===== config.mk =====
export PLATFORM = ihp-sg13g2
export DESIGN_NAME = autoanim_ctrl
export DESIGN_NICKNAME = d
export VERILOG_FILES = /design/src/rtl/autoanim_ctrl.sv
export SDC_FILE = /design/constraint.sdc
export NUM_CORES = 1
export LEC_CHECK = 0
export BUFFER_PORTS_ARGS = -buffer_cell sg13g2_buf_2
export CAP_MARGIN = 0
export CORE_ASPECT_RATIO = 0.6
export CORE_MARGIN = 20
export CORE_UTILIZATION = 30
export DETAILED_ROUTE_END_ITERATION = 7
export RECOVER_POWER = 100
export SYNTH_ARGS = -nofsm -noshare
export SYNTH_HDL_FRONTEND = slang
export SYNTH_SLANG_ARGS = --single-unit

===== constraint.sdc =====
create_clock -name CLK -period 0.9 [get_ports CLK]
set_input_delay 0 -clock CLK [delete_from_list [all_inputs] [get_ports CLK]]
set_output_delay 0 -clock CLK [all_outputs]
set_load 0.02 [all_outputs]

===== src/rtl/autoanim_ctrl.sv =====
// rtl/autoanim_ctrl.sv - sprite auto-animation tile counter with frame reload timer
// Optional AUTOANIM_TESTMODE_EN adds TEST_MODE: RUN then ticks on every clock cycle.
module autoanim_ctrl #(
    parameter int SPEED_W = 8,
    parameter int COUNT_W = 3
) (
    input  logic               CLK,
    input  logic               RESETP,
    input  logic               REG_WR,
    input  logic [15:0]        REG_DIN,
    input  logic               VBLANK_P,
    input  logic               AA_CLR,
`ifdef AUTOANIM_TESTMODE_EN
    input  logic               TEST_MODE,
`endif
    output logic [COUNT_W-1:0] AA_COUNT,
    output logic               AA_STEP,
    output logic [SPEED_W-1:0] AA_SPEED_RD,
    output logic               AA_DISABLE
);

    typedef enum logic [1:0] {
        ST_DISABLED = 2'd0,
        ST_ARM      = 2'd1,
        ST_RUN      = 2'd2
    } state_t;

    state_t             state, state_nxt;
    logic [SPEED_W-1:0] timer;
    logic               run_en;
    logic               arm_load;
    logic               tick;
    logic               unused_din;

    assign unused_din = ^{REG_DIN[7:4], REG_DIN[2:0]};

`ifdef AUTOANIM_TESTMODE_EN
    assign tick = VBLANK_P | TEST_MODE;
`else
    assign tick = VBLANK_P;
`endif

    always_ff @(posedge CLK or posedge RESETP) begin
        if (RESETP) begin
            state <= ST_RUN;
        end else begin
            state <= state_nxt;
        end
    end

    always_comb begin
        state_nxt = state;
        case (state)
            ST_RUN: begin
                if (REG_WR && REG_DIN[3]) state_nxt = ST_DISABLED;
            end
            ST_DISABLED: begin
                if (REG_WR && !REG_DIN[3]) state_nxt = ST_ARM;
            end
            ST_ARM: begin
                state_nxt = (REG_WR && REG_DIN[3]) ? ST_DISABLED : ST_RUN;
            end
            default: state_nxt = ST_RUN;
        endcase
    end

    always_comb begin
        run_en   = 1'b0;
        arm_load = 1'b0;
        case (state)
            ST_RUN: run_en   = 1'b1;
            ST_ARM: arm_load = 1'b1;
            default: ;
        endcase
    end

    // All timer/counter decisions use the pre-write shadow value; a write lands on the same edge.
    always_ff @(posedge CLK or posedge RESETP) begin
        if (RESETP) begin
            AA_COUNT    <= '0;
            timer       <= '0;
            AA_SPEED_RD <= '0;
            AA_DISABLE  <= 1'b0;
            AA_STEP     <= 1'b0;
        end else begin
            AA_STEP <= 1'b0;
            if (AA_CLR) begin
                AA_COUNT <= '0;
                timer    <= AA_SPEED_RD;
            end else if (arm_load) begin
                timer <= AA_SPEED_RD;
            end else if (run_en && tick) begin
                if (timer == '0) begin
                    timer    <= AA_SPEED_RD;
                    AA_COUNT <= AA_COUNT + 1'b1;
                    AA_STEP  <= 1'b1;
                end else begin
                    timer <= timer - 1'b1;
                end
            end
            if (REG_WR) begin
                AA_SPEED_RD <= REG_DIN[8 +: SPEED_W];
                AA_DISABLE  <= REG_DIN[3];
            end
        end
    end

endmodule


==> impl_metrics.json, run 1 <==
{
  "status": "complete, but fails checks",
  "violations": "negative setup slack",
  "p_per_area_mw_per_mm2": 873,
  "final_antenna_net_count": 0,
  "synth.net_count": 145,
  "path_class": "flip-flop to flip-flop",
  "r2r-start": "timer[0]",
  "power_frac_comb_pct": 21.3,
  "worstReg2RegEnd": "timer[6]",
  "power_frac_clock_pct": 17.6,
  "synth_commonest_cells": "dfrbpq_1 (23), o21ai_1 (12), nor2_1 (10), nor3_1 (10), a21oi_1 (8)",
  "vias": 1166,
  "routabilityCongestion": 0.558,
  "seq_area_frac_synth_pct": 51.6,
  "grt_max_degree": 9,
  "internal_power_mw": 2.02,
  "total_leakage_power_nw": 249,
  "drc": 0,
  "regArea_mm2": 0.00114,
  "dp.cells": 180,
  "tapCellCount": 0,
  "fmax_mhz": 1050,
  "rows": 16,
  "dieArea_mm2": 0.0159,
  "root_buffer": "buf_4",
  "yosysTopAreaCell": "dfrbpq_1",
  "die_h_um": 106,
  "drv_fanout": 0,
  "cp_num_buf_inv": 2,
  "ys_top_cells_by_area": "dfrbpq_1 (52%), mux2_1 (5.0%), o21ai_1 (5.0%), nor3_1 (4.2%), a21oi_1 (3.3%)",
  "cts_buffer_depth": 2,
  "start_util_pct": 32.9,
  "overflow": 0,
  "nFillCells": 400,
  "crit_path_max_fanout": 3,
  "pre_cts_slack_ns": -0.160,
  "required_ns": 0.97,
  "cp-end-kind": "flip-flop",
  "cp-startpoint": "timer[0]",
  "fin_crit_ns": 0.956,
  "synth_seq_cells": 23,
  "skew_ns": 0.00424,
  "ys.flop_type": "dfrbpq_1",
  "routed_wl_um": 5000,
  "tritoncts": "built",
  "final_util_pct": 44.8,
  "cp.depth": 6,
  "pwr-share-seq_pct": 61.1,
  "cp_data_arrival_time_ns": 1.03,
  "vdd_drop_max_uv": 8320,
  "grt_first_pass_wirelength_um": 7680,
  "num_antenna_cells": 0,
  "post-dp-hpwl_um": 3830,
  "worstSetupEndpoint": "timer[6]",
  "finalCritPeriodShare_pct": 106,
  "maxSlewHeadroom_pct": 91.1,
  "grt_usage_pct": 4.41,
  "area_delta_synth_final_pct": 36.2,
  "cts_inserted_buffers": 5,
  "dpl_cell_area_mm2": 0.00261,
  "synth_top_area_share_pct": 51.6,
  "cts_sinks": 23,
  "ff2ff_setup_slack_ns": -0.06,
  "netlist_instances": 124,
  "rr_worst_depth": 6,
  "wl_per_cell_um": 24.8,
  "worstSetupStartpointType": "flip-flop",
  "antenna_found_initial": 0,
  "ios": 34,
  "routed_via_density": 5.77,
  "synth_area_mm2": 0.00218,
  "setup_tns_ns": -0.374,
  "synth_cell_types": 30,
  "holdCritPathClass": "input port to flip-flop",
  "drive_gt1_share_pct": 24.3,
  "cts.clk_slew.worst_paths_ns": 0.04,
  "nets": 222,
  "fin_cells": 202,
  "switching_share_pct": 22.1,
  "design_area_mm2": 0.00298,
  "worstMarginPinSlew_ns": 0.224,
  "hold_viol": 0,
  "crit_family": "simple AND/OR/NAND/NOR gates",
  "syn_avg_cell_area_um2": 17.6,
  "multi_input_area_um2": 989,
  "path_cells": "or2_1 > buf_8 > nor3_2 > buf_2 > a221oi_1 > nor2b_1",
  "maxCapViolations": 0,
  "firstDrtPassIters": 4,
  "slew_viol_final": 0,
  "first_global_vias": 1190,
  "setup_slack_ns": -0.0555,
  "cpPeakStageDelay_ns": 0.18,
  "clock_latency_ns": 0.19,
  "yosys_warnings": 1,
  "cts_max_level": 2,
  "drt_iter0_drc": 75,
  "portBuffers": 26,
  "synth_most_common_cell": "dfrbpq_1",
  "die_x_um": 150,
  "finalSetupViolations": 9,
  "core_area_mm2": 0.00665,
  "rsz0062_at_grt": "yes",
  "slowest_stage": "dfrbpq_1",
  "power_switching_mw": 0.574
}
[layout by cell type, fill, tap and decap left out, drive strengths merged, types with 3 or more instances in the layout]
cell         Yosys  final
o21ai           12     12
mux2             6      6
dlygate4sd3      0     11
nand2            8      8
nand2b           4      4
a221oi           3      3
nor3            11     11
buf              6     72
nor2b            5      5
dfrbpq          23     23
xnor2            4      4
a21oi            9      9
nor2            10     10
inv              7      8
nor4             3      3
[cells by family (layout without fill, tap and decap cells)]
family                    count (synthesis)  in the layout  synth area share (%)
xor gates and xnor gates                  4              4                  2.66
and+or+nand+nor                          51             51                  21.9
DFF                                      23             23                  51.6
AOI/OAI and AO/OA                        27             27                  12.6
buffers and inverters                    13             91                  6.23
muxes                                     6              6                  4.98
[per-layer routing]
metal	vias up	track usage (%)	routed length (um)
Metal1	609	-	-
Metal2	525	10.2	2420
Metal3	32	7.64	2390
Metal4	0	0.0595	191
Metal5	-	0	0
[worst reg2reg max path: cells and delay by family (launching register included)]
family | cells | stage delay, ns
AO/OA/AOI/OAI | 1 | 0.08
AND/OR/NAND/NOR | 3 | 0.36
flip-flops | 1 | 0.18
buffers and inverters | 2 | 0.22
[cell type report]
class                      instances  area share [%]
clock inverter                     1           0.183
inverter                           7            1.28
sequential                        23            38.2
timing repair buffer              76            24.2
multi-input combinational         88            33.2
clock buffer                       7            2.93
[power groups by stage]
stage / sequential (mW) / clock [mW] / combinational (mW)
2_1_floorplan: 1.61 / 0 / 0.259
3_3_place_gp: 1.58 / 0 / 0.450
3_5_place_dp: 1.59 / 0 / 0.466
4_1_cts: 1.58 / 0.473 / 0.519
5_1_grt: 1.59 / 0.515 / 0.609
6_report: 1.59 / 0.458 / 0.554
[worst min-delay path by stage]
stage | from | endpoint | slack, ns | depth (start not counted)
after floorplan | REG_DIN[3] | state[0] | 0.06 | 1
after global placement | REG_DIN[3] | state[0] | 0.13 | 2
after detailed placement | REG_DIN[3] | state[0] | 0.14 | 2
after CTS | AA_CLR | timer[1] | 0.06 | 3
after global routing | AA_CLR | timer[1] | 0.08 | 3
final | AA_CLR | timer[1] | 0.07 | 3
[state kept, by name, indices dropped and copies added (netlist names)]
name,flops
AA_STEP,1
AA_COUNT,3
AA_SPEED_RD,8
AA_DISABLE,1
timer,8
state,2
[stage by stage]
step / total power [mW] / hold slack (ns)
finish: 2.60 / 0.0690
global route: 2.72 / 0.0805
floorplan: 1.87 / 0.0581
CTS: 2.57 / 0.0587
global placement: 2.03 / 0.133
detailed placement: 2.06 / 0.135
[timing repair]
item	4_1_cts	5_1_grt
setup endpoints to repair	11	12
hold endpoints to repair	10	0
hold buffers	11	0
pin swaps	10	15
setup buffers	3	2
gates resized for setup	11	11
Note: power is estimated with default switching activity, not from simulation.
==> run 2, diff against run 1 <==
Settings changed: CELL_PAD_IN_SITES_DETAIL_PLACEMENT set to 2, CELL_PAD_IN_SITES_GLOBAL_PLACEMENT set to 2, CORE_ASPECT_RATIO 0.6 to unset, CORE_UTILIZATION 30 to 37, PLACE_DENSITY_LB_ADDON set to 0.1.
Clock period 0.9 ns to 1.1 ns, I/O delays scaled along.
==> impl_metrics.json, run 2 (synthesized netlist as in run 1, its figures left out) <==
{
  "path_class": "flip-flop to flip-flop",
  "layout_common_cells": "buf_1 (29), dfrbpq_1 (23), o21ai_1 (12), buf_2 (12)",
  "cts.clk_slew.worst_paths_ns": 0.05,
  "cp_num_buf_inv": 0,
  "fin_crit_ns": 1.03,
  "final_common_cell": "buf_1",
  "drv_fanout": 0,
  "post-cts-setup-buffers": 0,
  "vdd_drop_max_uv": 4650,
  "nFillCells": 364,
  "crit_family": "simple AND/OR/NAND/NOR gates",
  "worstSetupStartpointType": "flip-flop",
  "root_buffer": "buf_4",
  "rows": 19,
  "maxCapViolations": 0,
  "vias": 1051,
  "clock_latency_ns": 0.19,
  "cp_data_arrival_time_ns": 1.10,
  "start_util_pct": 39.9,
  "total_leakage_power_nw": 186,
  "slowest_stage": "or3_2",
  "design_area_mm2": 0.00265,
  "maxSlewHeadroom_pct": 89.9,
  "grt_usage_pct": 4.87,
  "hold_viol": 0,
  "cts_inserted_buffers": 5,
  "rsz0062_at_grt": "yes",
  "routabilityCongestion": 0.506,
  "cts_buffer_depth": 2,
  "finalSetupViolations": 0,
  "worstMarginPinSlew_ns": 0.252,
  "final_util_pct": 48.3,
  "fmax_mhz": 974,
  "drive_gt1_share_pct": 13.7,
  "holdCritPathClass": "input port to flip-flop",
  "routed_wl_um": 4630,
  "ios": 34,
  "overflow": 0,
  "first_global_vias": 1137,
  "cpPeakStageDelay_ns": 0.25,
  "cp-end-kind": "flip-flop",
  "skew_ns": 0.00529,
  "cts_sinks": 23,
  "setup_slack_ns": 0.0738,
  "routed_via_density": 6.01,
  "slew_viol_final": 0,
  "finalCritPeriodShare_pct": 93.3,
  "largestRegisters": "AA_SPEED_RD (8), timer (8), AA_COUNT (3)",
  "drt_iter0_drc": 45,
  "portBuffers": 26,
  "status": "completed",
  "required_ns": 1.17,
  "tapCellCount": 0,
  "cts_max_level": 2,
  "setup_tns_ns": 0,
  "wl_per_cell_um": 26.5,
  "grt_first_pass_wirelength_um": 7410,
  "p_per_area_mw_per_mm2": 747,
  "firstDrtPassIters": 3,
  "dieArea_mm2": 0.0137,
  "core_area_mm2": 0.00548,
  "num_antenna_cells": 0,
  "grt_max_degree": 9,
  "die_h_um": 117,
  "multi_input_area_um2": 924,
  "tritoncts": "built",
  "antenna_found_initial": 0,
  "final_antenna_net_count": 0,
  "post-dp-hpwl_um": 3610,
  "die_x_um": 117,
  "crit_path_max_fanout": 7,
  "dpl_cell_area_mm2": 0.00245,
  "area_delta_synth_final_pct": 21.2,
  "drc": 0,
  "pre_cts_slack_ns": 0.0807,
  "regArea_mm2": 0.00113,
  "path_cells": "or2_1 > or3_2 > o21ai_1 > a21o_1",
  "nets": 197,
  "hold-worst-slack_ns": 0.0315
}
## run 2: cell count changes in the layout (fill, tap and decap cells not counted), moves of 5 or more
cell      before  now
buf_1         43   29
buf_2         21   12
dfrbpq_1      18   23
dfrbpq_2       5    0
nor3_1         5   10
nor3_2         6    1
## run 2: worst paths after layout
check	from	endpoint	slack, ns	cells past startpoint
setup / recovery	timer[0]	timer[7]	0.07	4
hold / removal	REG_WR	AA_SPEED_RD[4]	0.03	2
setup reg to reg	timer[0]	timer[7]	0.07	4
hold reg to reg	AA_DISABLE	AA_DISABLE	0.30	2
max in group asynchronous	RESETP	timer[5]	0.65	3
min in group asynchronous	RESETP	AA_DISABLE	0.16	2
## run 2: area by class of cell
class                           count  share of cell area (%)
Clock inverter                      1                   0.206
Inverter                            7                    1.44
Clock buffer                        5                    2.74
Sequential cell                    23                    42.6
Multi-Input combinational cell     88                    34.9
Timing Repair Buffer               51                    18.2
## run 2: repair_timing
action                                 CTS  global route
setup endpoints to repair                0             2
hold buffers                             7             2
resized for setup                        0             1
endpoints found under the hold margin    7             2
## run 2: stage by stage
stage          power (mW)  std cells
3_3_place_gp         1.61        160
4_1_cts              2.01        173
2_1_floorplan        1.53        124
3_5_place_dp         1.63        160
6_report             1.98        175
5_1_grt              2.09        175
## run 2: report_power, final
| group | switching, mW | total (mW) | internal, mW |
|---|---|---|---|
| Sequential | 0.0600 | 1.30 | 1.24 |
| Combinational | 0.174 | 0.324 | 0.149 |
| Clock | 0.183 | 0.354 | 0.170 |
| Total | 0.417 | 1.98 | 1.56 |
## run 2: layer usage
metal | global-route usage (%) | up-vias | part of all wire, % | wire, um
Metal3 | 7.53 | 4 | 44 | 2030
Metal1 | - | 557 | - | -
Metal5 | 0 | - | 0 | 0
Metal4 | 0 | 0 | 0.32 | 15
Metal2 | 12.6 | 490 | 56 | 2590
==> run 3, diff against run 2 <==
--- a/config.mk
+++ b/config.mk
@@ -15,4 +15,5 @@
 export PLACE_DENSITY_LB_ADDON = 0.1
 export RECOVER_POWER = 100
+export SETUP_SLACK_MARGIN = 0.3
 export SYNTH_ARGS = -nofsm -noshare
 export SYNTH_HDL_FRONTEND = slang
==> constraint.sdc (replaced) <==
create_clock -name CLK -period 1.1 [get_ports CLK]
set_input_delay 0.11 -clock CLK [delete_from_list [all_inputs] [get_ports CLK]]
set_output_delay 0.11 -clock CLK [all_outputs]
set_load 0.02 [all_outputs]
==> impl_metrics.json, run 3 (synthesized netlist as in run 1, its figures left out) <==
{
  "metal2_length_um": 3450,
  "vias": 1218,
  "path_class": "flip-flop to flip-flop",
  "drt_iter0_drc": 64,
  "cts_max_level": 2,
  "regArea_mm2": 0.00114,
  "cp-end-kind": "flip-flop",
  "finalSetupViolations": 0,
  "area_delta_synth_final_pct": 32.1,
  "cp_data_arrival_time_ns": 1.12,
  "setup_slack_ns": 0.0657,
  "tritoncts": "built",
  "setup_tns_ns": 0,
  "grt_first_pass_wirelength_um": 8770,
  "hold_end": "state[0]",
  "finalPower_mw": 2.14,
  "drv_fanout": 0,
  "ios": 34,
  "maxCapViolations": 0,
  "skew_ns": 0.00361,
  "drc": 0,
  "rows": 19,
  "fin_crit_ns": 1.03,
  "tapCellCount": 0,
  "whs_path_depth": 2,
  "power_frac_comb_pct": 20.5,
  "required_ns": 1.19,
  "cts_buffer_depth": 2,
  "internal_power_mw": 1.63,
  "antenna_found_initial": 0,
  "post-dp-hpwl_um": 3490,
  "routed_wl_um": 6010,
  "total_leakage_power_nw": 171,
  "holdCritPathClass": "input port to flip-flop",
  "start_util_pct": 39.9,
  "cpPeakStageDelay_ns": 0.21,
  "slowest_stage": "dfrbpq_1",
  "routed_via_density": 6.00,
  "portBuffers": 26,
  "path_cells": "nor3_2 > buf_1 > buf_1 > nand4_1 > mux2_1",
  "power_frac_clock_pct": 18.3,
  "p_per_area_mw_per_mm2": 741,
  "crit_family": "simple AND/OR/NAND/NOR gates",
  "status": "completed",
  "hold_viol": 0,
  "pwr-share-seq_pct": 61.2,
  "cts_sinks": 23,
  "final_common_cell": "buf_1",
  "dieArea_mm2": 0.0137,
  "maxSlewHeadroom_pct": 90.3,
  "final_antenna_net_count": 0,
  "root_buffer": "buf_4",
  "wl_per_cell_um": 29.6,
  "routabilityCongestion": 0.504,
  "drive_gt1_share_pct": 27.1,
  "firstDrtPassIters": 4,
  "fmax_mhz": 967,
  "worstMarginPinSlew_ns": 0.243,
  "cp_common_cell": "buf_1",
  "pre_cts_slack_ns": 0.0687,
  "nFillCells": 362,
  "metal4_length_um": 181,
  "final_util_pct": 52.7,
  "power_switching_mw": 0.508,
  "crit_path_max_fanout": 5,
  "overflow": 0,
  "grt_max_degree": 9,
  "worstSetupStartpointType": "flip-flop",
  "die_x_um": 117,
  "cts.clk_slew.worst_paths_ns": 0.05,
  "vdd_drop_max_uv": 7800,
  "min_from": "REG_DIN[3]",
  "die_h_um": 117,
  "cts_inserted_buffers": 5,
  "cp_num_buf_inv": 2,
  "slew_viol_final": 0,
  "worstReg2RegEnd": "AA_COUNT[1]",
  "clock_latency_ns": 0.20,
  "largestRegisters": "AA_SPEED_RD (8), timer (8), AA_COUNT (3)",
  "top_layer": "Metal4",
  "nets": 223,
  "layout_common_cells": "buf_1 (56), buf_2 (22), dfrbpq_1 (16)",
  "grt_usage_pct": 5.84,
  "finalCritPeriodShare_pct": 94.0,
  "switching_share_pct": 23.7,
  "ff2ff_setup_slack_ns": 0.07,
  "wl_metal3_um": 2390,
  "num_antenna_cells": 0,
  "r2r-start": "timer[5]",
  "multi_input_area_mm2": 0.00101,
  "core_area_mm2": 0.00548,
  "first_global_vias": 1288,
  "rsz0062_at_grt": "yes",
  "rr_worst_depth": 5
}
-- run 3: metrics by stage --
stage               instance area, um2  std cells  hold slack (ns)
floorplan                         2210        124            0.168
global placement                  2450        158            0.240
detailed placement                2450        158            0.241
CTS                               2800        193           0.0296
global route                      2890        203           0.0289
finish                            2890        203           0.0338
-- run 3: timing repair --
action / CTS / global route
setup buffers: 27 / 10
endpoints found under the setup margin: 12 / 14
gates resized for setup: 18 / 13
pin swaps: 19 / 16
cloned: 0 / 0
endpoints found under the hold margin: 0 / 0
hold buffers: 0 / 0
-- run 3: metal layers --
metal	vias to the layer above	global-route usage (%)
Metal5	-	0
Metal4	0	0.275
Metal3	24	8.46
Metal2	581	15.6
Metal1	613	-
-- run 3: worst reg2reg max path: stages (launching register included) --
cell and delay, ns:
dfrbpq_1 0.21, nor3_2 0.20, buf_1 0.12, buf_1 0.07
nand4_1 0.16, mux2_1 0.17
-- run 3: power groups by stage --
stage | Combinational, mW | Clock, mW | Sequential (mW)
2_1_floorplan | 0.222 | 0 | 1.32
3_3_place_gp | 0.299 | 0 | 1.32
3_5_place_dp | 0.309 | 0 | 1.32
4_1_cts | 0.392 | 0.397 | 1.31
5_1_grt | 0.477 | 0.432 | 1.32
6_report | 0.439 | 0.391 | 1.31
-- run 3: cell type report --
| cell class | count | share of cell area [%] |
|---|---|---|
| clock inverters | 1 | 0.189 |
| multi-input cells | 88 | 35.0 |
| clock buffers | 7 | 3.02 |
| flip-flops and latches | 23 | 39.5 |
| inverters | 7 | 1.32 |
| repair buffers | 77 | 21.0 |
-- run 3: how the worst max path moves through the flow --
stage	cells after the start	startpoint	slack, ns	end
finish	5	timer[5]	0.07	AA_COUNT[1]
global route	4	timer[5]	0.004	timer[7]
CTS	5	timer[2]	0.13	timer[1]
detailed placement	4	timer[3]	0.07	timer[5]
global placement	4	timer[1]	0.11	timer[7]
floorplan	6	state[0]	0.14	timer[7]
